## config.mk

```make
export PLATFORM = asap7
export DESIGN_NAME = fetch_queue
export DESIGN_NICKNAME = d
export VERILOG_FILES = /design/src/rtl/fetch_queue_pkg.sv /design/src/rtl/fetch_fifo.sv /design/src/rtl/fetch_queue.sv
export SDC_FILE = /design/constraint.sdc
export NUM_CORES = 1
export LEC_CHECK = 0
export ABC_CLOCK_PERIOD_IN_PS = 1070
export BUFFER_PORTS_ARGS = -buffer_cell BUFx2_ASAP7_75t_R
export CORE_MARGIN = 1
export CORE_UTILIZATION = 53
export CORNER = WC
export DETAILED_ROUTE_END_ITERATION = 16
export PLACE_DENSITY = 0.84
export SYNTH_ARGS = -nofsm -noshare
export SYNTH_HDL_FRONTEND = slang
export SYNTH_SLANG_ARGS = --single-unit
```

## constraint.sdc

```tcl
# times in ps, capacitances in fF
create_clock -name CLK -period 1070 [get_ports CLK]
set_input_delay 107 -clock CLK [delete_from_list [all_inputs] [get_ports CLK]]
set_output_delay 107 -clock CLK [all_outputs]
set_load 0.5 [all_outputs]
```

## src/rtl/fetch_queue_pkg.sv

```systemverilog
// Shared fetch-stage definitions: machine width, reset PC default, NOP encoding,
// and the byte-swap helper used on little-endian instruction memories.
package fetch_queue_pkg;

    localparam int          XLEN             = 32;
    localparam logic [31:0] RESET_PC_DEFAULT = 32'h0000_0000;
    localparam logic [31:0] NOP_INSTR        = 32'h0000_0013;

    function automatic logic [XLEN-1:0] bswap32(input logic [XLEN-1:0] d);
        return {d[7:0], d[15:8], d[23:16], d[31:24]};
    endfunction

endpackage

```

## src/rtl/fetch_fifo.sv

```systemverilog
// Shift-register queue of {pc, ir} entries; the head sits in entry 0 so the
// outputs come straight from flops. Flush empties it in one edge.
module fetch_fifo
    import fetch_queue_pkg::*;
#(
    parameter int DEPTH = 4,
    parameter int CW    = $clog2(DEPTH) + 1
) (
    input  logic            CLK,
    input  logic            RSTN,
    input  logic            push,
    input  logic [XLEN-1:0] push_pc,
    input  logic [XLEN-1:0] push_ir,
    input  logic            pop,
    input  logic            flush,
    output logic [CW-1:0]   count,
    output logic            empty,
    output logic            full,
    output logic [XLEN-1:0] head_pc,
    output logic [XLEN-1:0] head_ir
);

    logic [XLEN-1:0] pc_q [DEPTH];
    logic [XLEN-1:0] ir_q [DEPTH];
    logic [CW-1:0]   count_q;
    logic            pop_ok;
    logic            push_ok;
    logic [CW-1:0]   wr_idx;

    assign pop_ok  = pop && (count_q != '0);
    // A simultaneous pop frees a slot, so the write lands one position lower.
    assign wr_idx  = count_q - CW'(pop_ok);
    assign push_ok = push && (wr_idx < CW'(DEPTH));

    always_ff @(posedge CLK) begin
        if (!RSTN) begin
            count_q <= '0;
            for (int i = 0; i < DEPTH; i++) begin
                pc_q[i] <= '0;
                ir_q[i] <= '0;
            end
        end else if (flush) begin
            count_q <= '0;
        end else begin
            if (pop_ok) begin
                for (int i = 0; i < DEPTH - 1; i++) begin
                    pc_q[i] <= pc_q[i+1];
                    ir_q[i] <= ir_q[i+1];
                end
            end
            if (push_ok) begin
                pc_q[wr_idx[CW-2:0]] <= push_pc;
                ir_q[wr_idx[CW-2:0]] <= push_ir;
            end
            count_q <= count_q + CW'(push_ok) - CW'(pop_ok);
        end
    end

    assign count   = count_q;
    assign empty   = (count_q == '0);
    assign full    = (count_q == CW'(DEPTH));
    assign head_pc = pc_q[0];
    assign head_ir = ir_q[0];

    a_no_overflow: assert property (@(posedge CLK) disable iff (!RSTN)
        !(push && !flush && !push_ok));

endmodule

```

## src/rtl/fetch_queue.sv

```systemverilog
// Instruction-fetch stage: owns the fetch PC, issues one word read per cycle while
// the queue has room, buffers responses and presents them to decode.
module fetch_queue
    import fetch_queue_pkg::*;
#(
    parameter logic [31:0] RESET_PC   = RESET_PC_DEFAULT,
    parameter int          DEPTH      = 4,
    parameter bit          BIG_ENDIAN = 1'b0
) (
    input  logic        CLK,
    input  logic        RSTN,
    output logic        IMEM_RE,
    output logic [29:0] IMEM_ADDR,
    input  logic [31:0] IMEM_RDATA,
    input  logic        REDIRECT,
    input  logic [31:0] REDIRECT_PC,
    input  logic        ID_READY,
    output logic        IF_VALID,
    output logic [31:0] IF_PC,
    output logic [31:0] IF_IR
);

    localparam int CW = $clog2(DEPTH) + 1;

    logic [31:0]   fetch_pc;
    logic          inflight;
    logic [31:0]   inflight_pc;
    logic [CW-1:0] count;
    logic          empty;
    logic          full;
    logic          pop;
    logic          push;
    logic          issue;
    logic [CW:0]   occupancy;
    logic [31:0]   rdata_ir;

    assign pop       = IF_VALID & ID_READY;
    // Slots already committed (queued or in flight) after this cycle's pop.
    assign occupancy = {1'b0, count} + (CW+1)'(inflight) - (CW+1)'(pop);
    assign issue     = RSTN & ~REDIRECT & (occupancy < (CW+1)'(DEPTH));
    assign push      = inflight & ~REDIRECT;
    assign rdata_ir  = BIG_ENDIAN ? IMEM_RDATA : bswap32(IMEM_RDATA);

    assign IMEM_RE   = issue;
    assign IMEM_ADDR = fetch_pc[31:2];
    assign IF_VALID  = ~empty;

    always_ff @(posedge CLK) begin
        if (!RSTN) begin
            fetch_pc    <= RESET_PC;
            inflight    <= 1'b0;
            inflight_pc <= '0;
        end else if (REDIRECT) begin
            fetch_pc <= REDIRECT_PC & ~32'd3;
            inflight <= 1'b0;
        end else begin
            inflight <= issue;
            if (issue) begin
                inflight_pc <= fetch_pc;
                fetch_pc    <= fetch_pc + 32'd4;
            end
        end
    end

    fetch_fifo #(
        .DEPTH (DEPTH),
        .CW    (CW)
    ) u_fifo (
        .CLK     (CLK),
        .RSTN    (RSTN),
        .push    (push),
        .push_pc (inflight_pc),
        .push_ir (rdata_ir),
        .pop     (pop),
        .flush   (REDIRECT),
        .count   (count),
        .empty   (empty),
        .full    (full),
        .head_pc (IF_PC),
        .head_ir (IF_IR)
    );

    a_full_needs_pop: assert property (@(posedge CLK) disable iff (!RSTN)
        full |-> (!IMEM_RE || pop));

endmodule

```

==> results_dict.tcl, run 1 <==
set metrics [dict create \
    clk_path_buf_depth 3 \
    root_buffer "BUFx4" \
    slew_headroom_pct 19.30 \
    ys_types 40 \
    ys_ff_latch 312 \
    cts_setup_buffers 0 \
    htree_levels 2 \
    setup_tns_ps 0 \
    grt_overflow 0 \
    crit_top_cell "BUFx2" \
    dr.first_iter.drc_count 432 \
    p_per_area_nw_per_um2 2469 \
    drive_gt1_share_pct 39.78 \
    maxCapViolCount 0 \
    setup.worst_path.start_class "register" \
    clock_latency_ps 145 \
    power.net_switching_uw 125.8 \
    vias 15020 \
    intPower_uw 433.9 \
    yosys_warnings 1 \
    cts_tree "built" \
    stdcell_count 1875 \
    pin_count 164 \
    start_util_pct 53.68 \
    die-width_um 22.16 \
    synth.avg_cell_area_um2 0.1283 \
    fmax_ghz 1.390 \
    fin_crit_sh_pct 67.22 \
    grt_usage_pct 10.57 \
    yosysSeqAreaShare_pct 42.23 \
    p_seq_share_pct 51.7 \
    status "complete, no violations" \
    leakage_nw 3044 \
    ant_nets 0 \
    critPathRequiredTime_ps 963 \
    core-area_um2 401.4 \
    cts_buffers 39 \
    path_clk_slew_ps 23 \
    grt_pass1_wl_mm 6.927 \
    drt_wl_total_mm 4.340 \
    worst-path-buf-inv 3 \
    cp-end-kind "output port" \
    place_area_um2 215.6 \
    crit_type "reg -> out" \
    ir_worst_vdd_uv 992.6 \
    viasPerCell 8.013 \
    crit_slowest_cell "DFFHQNx1" \
    hold_viol 0 \
    tightest_slew_ps 258.2 \
    dp_cells 1773 \
    netlist_area_um2 215.4 \
    diodes 0 \
    slew_violations 0 \
    max_stage_delay_ps 117 \
    port_buffers 159 \
    p_comb_share_pct 8.2 \
    grt_pass1_vias 14040 \
    power.share.switching_pct 22.36 \
    syn_inst 1679 \
    rsz0062_at_grt "false" \
    worst_ep_arrival_time_ps 612 \
    path_max_fanout 41 \
    syn2layout_area_growth_pct 5.786 \
    core.rowCount 74 \
    die_area_um2 491.1 \
    dp_worst_setup_slack_ps 324.5 \
    hpwl_mm 2.674 \
    crit_family "buffers and inverters" \
    grt_max_degree 100 \
    finalInstanceArea_um2 227.9 \
    nFillCells 1871 \
    post-route-min-period_ps 719.3 \
    clockPowerShare_pct 40.1 \
    firstDrtPassIters 4 \
    cp_cell_sequence "OR4x1, AND4x1, NAND2x1, BUFx2, INVx3, BUFx2" \
    holdCritPathClass "in -> reg" \
    drc 0 \
    fin_skew_ps 10.50 \
    layout_setup_ws_ps 350.7 \
    clock-sinks 312 \
    dieHeight_um 22.16 \
    finalSetupViolCount 0 \
    nets 1769 \
    place.gp.congestion 0.5569 \
    wl_per_cell_um 2.315 \
]
[kinds of logic (layout without fill, tap and decap cells)]
| family | Yosys count | in the layout | share of synthesized area, % |
|---|---|---|---|
| AOI/OAI and AO/OA | 632 | 632 | 32.88 |
| other | 1 | 2 | 0.02030 |
| and+or+nand+nor | 297 | 297 | 12.37 |
| DFF | 312 | 312 | 42.23 |
| buffers and inverters | 435 | 482 | 12.34 |
| adders and majority gates | 2 | 2 | 0.1557 |
[through the flow]
stage | hold WS, ps | util [%] | total power, mW
5_1_grt | 10.26 | 56.78 | 0.5772
3_5_place_dp | 91.55 | 53.73 | 0.3443
6_report | 19.42 | 56.78 | 0.5627
3_3_place_gp | 89.42 | 53.73 | 0.3436
2_1_floorplan | 84.58 | - | 0.3337
4_1_cts | 0.4665 | 56.76 | 0.5642
[per-layer routing]
layer | share of wire [%] | wire [µm] | up-vias | GRT usage (%)
M7 | 0 | 0 | - | 0
M4 | 12 | 533 | 114 | 3.321
M5 | 2.4 | 104 | 0 | 1.950
M6 | 0 | 0 | 0 | 0
M2 | 36 | 1579 | 8164 | 24.78
M1 | - | - | 5759 | -
M3 | 49 | 2122 | 987 | 21.46
[synthesized netlist by cell type]
cell,count,share of area [%]
AND2x2,46,1.9
OA222x2,1,0.081
DFFHQNx1,312,42
AND3x1,5,0.20
BUFx2,216,7.3
AO21x1,146,5.9
BUFx4f,1,0.054
OA21x2,52,2.5
OA31x2,1,0.10
FAx1,1,0.095
AO31x2,1,0.11
OR4x2,1,0.054
INVx2,4,0.11
AO22x1,5,0.30
INVx1,194,3.9
OR3x1,58,2.4
AO222x2,1,0.081
OR5x2,2,0.12
AOI211x1,11,0.89
AO221x1,1,0.068
AOI21x1,98,5.3
AND4x1,8,0.38
OAI21x1,22,1.2
MAJx2,1,0.061
BUFx6f,4,0.27
OR4x1,10,0.47
OR2x2,50,2.0
BUFx3,15,0.61
NOR2x1,18,0.73
OAI22x1,32,2.2
OR5x1,2,0.11
AO32x1,20,1.1
AND5x1,2,0.11
NOR3x1,2,0.15
OA211x2,240,13
AO211x2,1,0.11
TIELOx1,1,0.020
NAND2x1,91,3.7
BUFx5,1,0.054
OR3x2,2,0.095
[tightest hold or removal path, cell delays in order]
cell	delay, ps
BUFx2	23
INVx1	10
OA222x2	31
NOR2x1	12
[flip-flops by register name (all words and copies together) (netlist names)]
name and count:
fetch_pc 30, u_fifo.count 3, u_fifo.ir_q 128, inflight_pc 30, inflight 1, u_fifo.pc_q 120
[final cells by class]
| class | count | area, µm² | area share (%) |
|---|---|---|---|
| Clock inverter | 3 | 0.2187 | 0.09596 |
| Multi-Input combinational cell | 931 | 97.82 | 42.92 |
| Clock buffer | 65 | 9.564 | 4.197 |
| Sequential cell | 312 | 90.98 | 39.92 |
| Inverter | 198 | 8.763 | 3.845 |
| Tap cell | 148 | 4.316 | 1.894 |
| Tie cell | 2 | 0.08748 | 0.03839 |
| Timing Repair Buffer | 216 | 16.15 | 7.088 |
[final timing paths]
path	startpoint	endpoint	slack, ps	depth (start not counted)
max reg2reg	u_fifo.count[1]	fetch_pc[2]	379	9
min reg2reg	inflight_pc[31]	u_fifo.pc_q[0][31]	86	1
min	REDIRECT_PC[12]	fetch_pc[12]	19	4
max	u_fifo.count[1]	IMEM_RE	351	6
[layout by cell type (no fill, tap or decap), drive strengths merged]
cell type	n
TIELO	2
OA21	52
OR2	50
INV	201
OA211	240
OAI21	22
OR4	11
NOR3	2
AND2	46
AO32	20
AOI211	11
OR3	60
AND5	2
DFFHQN	312
BUF	281
AND3	5
AND4	8
AO222	1
AO31	1
OR5	4
OAI22	32
AOI21	98
NOR2	18
MAJ	1
OA222	1
AO211	1
OA31	1
AO21	146
FA	1
AO22	5
NAND2	91
AO221	1
[power by group through the flow]
stage	Sequential, mW	Combinational [mW]	Clock (mW)
after floorplan	0.298	0.0358	0
after global placement	0.300	0.0438	0
after detailed placement	0.300	0.0443	0
after CTS	0.291	0.0462	0.227
after global routing	0.291	0.0486	0.237
final	0.291	0.0461	0.226
[repair_timing]
item	in CTS	in global routing
endpoints found under the hold margin	63	2
hold buffers	33	1
setup endpoints to repair	0	0
gates resized for setup	0	0
No activity file was read; power rests on OpenSTA's default activity.
==> run 2: changes to the inputs <==
ABC_AREA = 1   (was default)
ABC_CLOCK_PERIOD_IN_PS = 595   (was 1070)
PLACE_DENSITY = 0.87   (was 0.84)
clock period = 595 ps   (was 1070 ps; I/O delays follow)
==> run 2 against run 1 <==
Against the previous run: clock power grew 81%; worst setup slack lost 320 ps; sequential power grew 77%; core utilization grew 5.2 points; die area grew 3.0%; worst hold slack lost 10 ps; clock skew grew 2.0 ps; synthesized cell count grew 11%; design area grew 12%; combinational power grew 130%; critical path depth grew 3; via count grew 10%.
==> results_dict.tcl, run 2 <==
set metrics [dict create \
    cp_cell_sequence "INVx2, NAND2x2, AND3x1, OA21x2, NAND2x2, NOR2x2, BUFx6f, AO21x1, AO21x1" \
    grtUsagem4_pct 3.142 \
    port_buffers 159 \
    drive_gt1_share_pct 32.31 \
    final_common_cell "BUFx2" \
    fin_skew_ps 12.46 \
    firstDrtPassIters 4 \
    nets 2231 \
    leakage_nw 3354 \
    slew_violations 0 \
    die_area_um2 505.7 \
    holdCritPathClass "in -> reg" \
    grt-busiest-layer "M2" \
    maxCapViolCount 0 \
    finalSetupViolCount 0 \
    multiInputGateArea_um2 108.0 \
    ys_types 30 \
    clk_path_buf_depth 3 \
    cts_tree "built" \
    r2r-end "u_fifo.ir_q[0][29]" \
    rsz0062_at_grt "false" \
    critPathRequiredTime_ps 715 \
    cp-end-kind "register" \
    start_util_pct 53.82 \
    cts_buffers 39 \
    crit_family "buffers and inverters" \
    place.gp.congestion 0.5409 \
    largest_reg_flops 128 \
    top_regs "u_fifo.ir_q x128, u_fifo.pc_q x120" \
    hold_start "IMEM_RDATA[31]" \
    pin_count 164 \
    synthXorXnorAreaFrac_pct 0.9372 \
    hold_viol 0 \
    clockPowerShare_pct 39.8 \
    grt_usage_pct 11.42 \
    root_buffer "BUFx4" \
    syn2layout_area_growth_pct 15.15 \
    status "complete, no violations" \
    p_per_area_nw_per_um2 4016 \
    dieHeight_um 22.49 \
    netlist_area_um2 222.5 \
    grt_use_m3_pct 23.99 \
    regMostFlops "u_fifo.ir_q" \
    hpwl_mm 2.950 \
    tightest_slew_ps 276.6 \
    hold-path-endpoint "u_fifo.ir_q[3][7]" \
    path_depth 9 \
    crit_slowest_cell "BUFx6f" \
    fmax_ghz 1.786 \
    clock-sinks 312 \
    grt_max_degree 105 \
    max_stage_delay_ps 114 \
    synth_compound_area_share_pct 23.07 \
    viasPerCell 7.117 \
    core-area_um2 413.3 \
    grt_pass1_vias 15660 \
    drt_wl_total_mm 4.811 \
    syn_inst 1865 \
    synth.avg_cell_area_um2 0.1193 \
    nFillCells 1801 \
    rr_worst_depth 9 \
    post-route-min-period_ps 559.8 \
    p_comb_share_pct 10.3 \
    ant_nets 0 \
    grt_overflow 0 \
    whs_ps 9.177 \
    ff2ff_setup_slack_ps 35 \
    ys.flop_type "DFFHQNx1" \
    synthAdderAreaFrac_pct 0.09176 \
    vias 16600 \
    crit_type "reg -> reg" \
    worst-path-buf-inv 2 \
    fin_crit_sh_pct 94.08 \
    synth-simple-area-share_pct 24.39 \
    power.net_switching_uw 231.8 \
    intPower_uw 793.5 \
    die-width_um 22.49 \
    ys_ff_latch 312 \
    drc 0 \
    r2r-start "u_fifo.count[1]" \
    dr.first_iter.drc_count 383 \
    setup_tns_ps 0 \
    synth_top_cell_by_area "DFFHQNx1" \
    grt_pass1_wl_mm 7.661 \
    m2_usage_pct 25.78 \
    htree_levels 2 \
    core.rowCount 75 \
    setup.worst_path.start_class "register" \
    synth_comb_area_leader "simple AND/OR/NAND/NOR gates" \
    synth_common_cells "INVx1 (330), AO21x1 (315), DFFHQNx1 (312)" \
    p_seq_share_pct 49.9 \
    min_path_cells 4 \
    power.share.switching_pct 22.54 \
    path_clk_slew_ps 22 \
    synthArstFlopShare_pct 0 \
    diodes 0 \
    final_core_util_pct 61.97 \
    wl_per_cell_um 2.063 \
    worst_ep_arrival_time_ps 680 \
    synthTopCellsByArea "DFFHQNx1 (41%), AO21x1 (12%), NAND2x1 (7.7%), AND2x2 (6.6%), INVx1 (6.5%)" \
    regArea_um2 90.98 \
    yosys_warnings 1 \
    path_max_fanout 97 \
    yosysSeqAreaShare_pct 40.90 \
    slew_headroom_pct 13.55 \
    synth_top_area_share_pct 40.90 \
    clock_latency_ps 148 \
    yosysMostFrequentCell "INVx1" \
    final_cell_mix "BUFx2 (360), INVx1 (326), AO21x1 (315)" \
    ir_worst_vdd_uv 2565 \
]
## run 2: timing repair
item,4_1_cts,5_1_grt
gates cloned,1,0
gates resized for setup,1,3
pin swaps,0,1
setup buffers,1,1
hold buffers,162,14
endpoints found under the hold margin,160,16
endpoints found under the setup margin,1,9
## run 2: area by class of cell
type | instances | share of cell area (%)
well taps | 150 | 1.708
inverters | 332 | 5.715
clock buffers | 61 | 3.757
flip-flops and latches | 312 | 35.52
repair inverters | 1 | 0.02277
tie cells | 2 | 0.03415
repair buffers | 374 | 11.07
multi-input cells | 1100 | 42.18
## run 2: logic make-up (layout without fill, tap and decap cells)
logic type	count (synthesis)	count (layout)
AOI/OAI and AO/OA	512	512
buffers and inverters	452	768
other	1	2
and+or+nand+nor	574	574
DFF	312	312
adders and majority gates	1	1
xor gates and xnor gates	13	13
## run 2: tightest hold or removal path, cell delays in order
cell and delay, ps:
BUFx2 23, BUFx2 31, BUFx2 32, AO22x1 30
## run 2: power groups by stage
| stage | registers [mW] | logic [mW] | clock network (mW) |
|---|---|---|---|
| 6_report | 0.514 | 0.106 | 0.409 |
| 5_1_grt | 0.514 | 0.111 | 0.427 |
| 4_1_cts | 0.513 | 0.104 | 0.409 |
| 3_5_place_dp | 0.530 | 0.0895 | 0 |
| 3_3_place_gp | 0.529 | 0.0886 | 0 |
| 2_1_floorplan | 0.529 | 0.0618 | 0 |
## run 2: per-layer routing
layer,share of wire [%],wire length [µm],up-vias
M1,-,-,6516
M2,35,1685,8762
M3,49,2364,1171
M4,13,617,147
M5,3.0,144,0
M6,0,0,0
M7,0,0,-
## run 2: worst max path at each step
stage,slack (ps),startpoint,end
6_report,35,u_fifo.count[1],u_fifo.ir_q[0][29]
3_5_place_dp,45,u_fifo.count[1],u_fifo.ir_q[3][17]
3_3_place_gp,53,u_fifo.count[0],u_fifo.pc_q[3][10]
5_1_grt,6,u_fifo.count[1],IMEM_RE
2_1_floorplan,94,u_fifo.count[0],u_fifo.pc_q[2][11]
4_1_cts,14,u_fifo.count[1],IMEM_RE
## run 2: stage by stage
| stage | setup slack, ps | power [mW] | instance area (µm²) | cells |
|---|---|---|---|---|
| final | 35.23 | 1.029 | 256.2 | 2332 |
| after global routing | 6.402 | 1.052 | 256.2 | 2332 |
| after CTS | 14.32 | 1.026 | 254.9 | 2317 |
| after detailed placement | 44.51 | 0.6191 | 233.3 | 2092 |
| after global placement | 53.46 | 0.6179 | 233.3 | 2092 |
| after floorplan | 94.48 | 0.5905 | 222.5 | 1866 |
==> run 3: changes to the inputs <==
CTS_BUF_LIST = BUFx2_ASAP7_75t_R BUFx4_ASAP7_75t_R BUFx8_ASAP7_75t_R   (was default)
SLEW_MARGIN = 20   (was default)
==> run 3 against run 2 <==
Against the previous run: global-route usage hardly changed; clock power shrank 7.8%; sequential share of layout area about the same; first-iteration DRC count is 7.8% lower; flip-flop and latch count unchanged; critical path depth unchanged; clock skew is 2.4 ps higher.
==> results_dict.tcl, run 3 (synthesized netlist as in run 2, its figures left out) <==
set metrics [dict create \
    status "complete, no violations" \
    leakage_nw 3367 \
    p_per_area_nw_per_um2 3896 \
    die_area_um2 505.7 \
    fin_skew_ps 14.82 \
    slew_headroom_pct 26.80 \
    holdCritPathClass "in -> reg" \
    die-width_um 22.49 \
    final_cell_mix "BUFx2 (360), INVx1 (326), AO21x1 (315)" \
    hold_viol 0 \
    ir_worst_vdd_uv 2542 \
    pin_count 164 \
    drive_gt1_share_pct 32.37 \
    cp-end-kind "register" \
    setup.worst_path.start_class "register" \
    slew_violations 0 \
    dp_cells 2092 \
    grt_overflow 0 \
    drc 0 \
    largest_reg_flops 128 \
    stdcell_count 2334 \
    drt_wl_total_mm 4.788 \
    cp_cell_sequence "INVx2, NAND2x2, AND3x1, OA21x2, NAND2x2, NOR2x2, BUFx6f, AO21x1, AO21x1" \
    max_stage_delay_ps 116 \
    ant_nets 0 \
    finalInstanceArea_um2 255.9 \
    firstDrtPassIters 4 \
    fin_crit_sh_pct 94.40 \
    rsz0062_at_grt "false" \
    hpwl_mm 2.950 \
    setup_tns_ps 0 \
    total_power_uw 997.0 \
    nets 2233 \
    final_core_util_pct 61.92 \
    port_buffers 159 \
    crit_slowest_cell "BUFx6f" \
    dieHeight_um 22.49 \
    crit_family "buffers and inverters" \
    path_max_fanout 97 \
    final_common_cell "BUFx2" \
    worst_ep_arrival_time_ps 683 \
    layout_setup_ws_ps 33.31 \
    wl_per_cell_um 2.051 \
    worst-path-buf-inv 2 \
    r2r-start "u_fifo.count[1]" \
    fmax_ghz 1.780 \
    finalSetupViolCount 0 \
    place.gp.congestion 0.5409 \
    core.rowCount 75 \
    syn2layout_area_growth_pct 15.04 \
    clock_latency_ps 150 \
    grt_pass1_vias 15640 \
    top_regs "u_fifo.ir_q x128, u_fifo.pc_q x120" \
    htree_levels 2 \
    maxCapViolCount 0 \
    diodes 0 \
    root_buffer "BUFx4" \
    cts_tree "built" \
    grt_usage_pct 11.38 \
    whs_ps 8.769 \
    place_area_um2 233.3 \
    grt_pass1_wl_mm 7.635 \
    post-route-min-period_ps 561.7 \
    worstSetupStartpoint "u_fifo.count[1]" \
    dp_worst_setup_slack_ps 44.51 \
    clock-sinks 312 \
    crit_type "reg -> reg" \
    vias 16430 \
    viasPerCell 7.041 \
    path_clk_slew_ps 22 \
    grt_max_degree 105 \
    start_util_pct 53.82 \
    cts_buffers 39 \
    hold_start "IMEM_RDATA[31]" \
    clk_path_buf_depth 3 \
    tightest_slew_ps 234.3 \
    dr.first_iter.drc_count 353 \
    regMostFlops "u_fifo.ir_q" \
    critPathRequiredTime_ps 716 \
    core-area_um2 413.3 \
]
## run 3: cell types whose count changed in the layout (fill, tap and decap cells not counted)
cell     delta
BUFx10      -4
BUFx16f     +2
BUFx8       +7
BUFx24      -2
INVx2       +4
BUFx4f      -7
INVx4       +2
## run 3: repair_timing
| action | in CTS | in global routing |
|---|---|---|
| gates resized for setup | 1 | 3 |
| gates cloned | 1 | 0 |
| setup buffers | 1 | 1 |
| setup endpoints to repair | 1 | 9 |
| hold buffers | 162 | 14 |
| hold endpoints to repair | 161 | 16 |
| pin swaps | 0 | 1 |
## run 3: layout make-up
class | count | area (µm²)
timing repair inverter | 1 | 0.05832
fill | 1802 | 157.4
tie | 2 | 0.08748
clock inverter | 6 | 0.4082
inverter | 332 | 14.64
tap | 150 | 4.374
sequential | 312 | 90.98
multi-input combinational | 1100 | 108.0
timing repair buffer | 376 | 29.00
clock buffer | 55 | 8.340
## run 3: routing by layer
layer | vias to the layer above | wire (µm) | track usage, %
M7 | - | 0 | 0
M3 | 1164 | 2354 | 23.99
M1 | 6520 | - | -
M6 | 0 | 8 | 0
M5 | 2 | 143 | 2.496
M2 | 8606 | 1665 | 25.61
M4 | 141 | 616 | 3.111
## run 3: worst paths after layout
check	cells after the start	end	slack, ps
worst max-delay path	9	u_fifo.pc_q[2][12]	33
worst min-delay path	4	u_fifo.ir_q[3][7]	9
worst max register to register	9	u_fifo.pc_q[2][12]	33
worst min register to register	2	u_fifo.ir_q[1][28]	86
## run 3: worst min-delay path: stages
cell and delay (ps):
BUFx2 23, BUFx2 31, BUFx2 32, AO22x1 30
## run 3: power breakdown
| part | internal [mW] | switching (mW) | total (mW) |
|---|---|---|---|
| combinational | 0.0507 | 0.0531 | 0.106 |
| sequential | 0.504 | 0.00827 | 0.513 |
| clock | 0.207 | 0.170 | 0.377 |
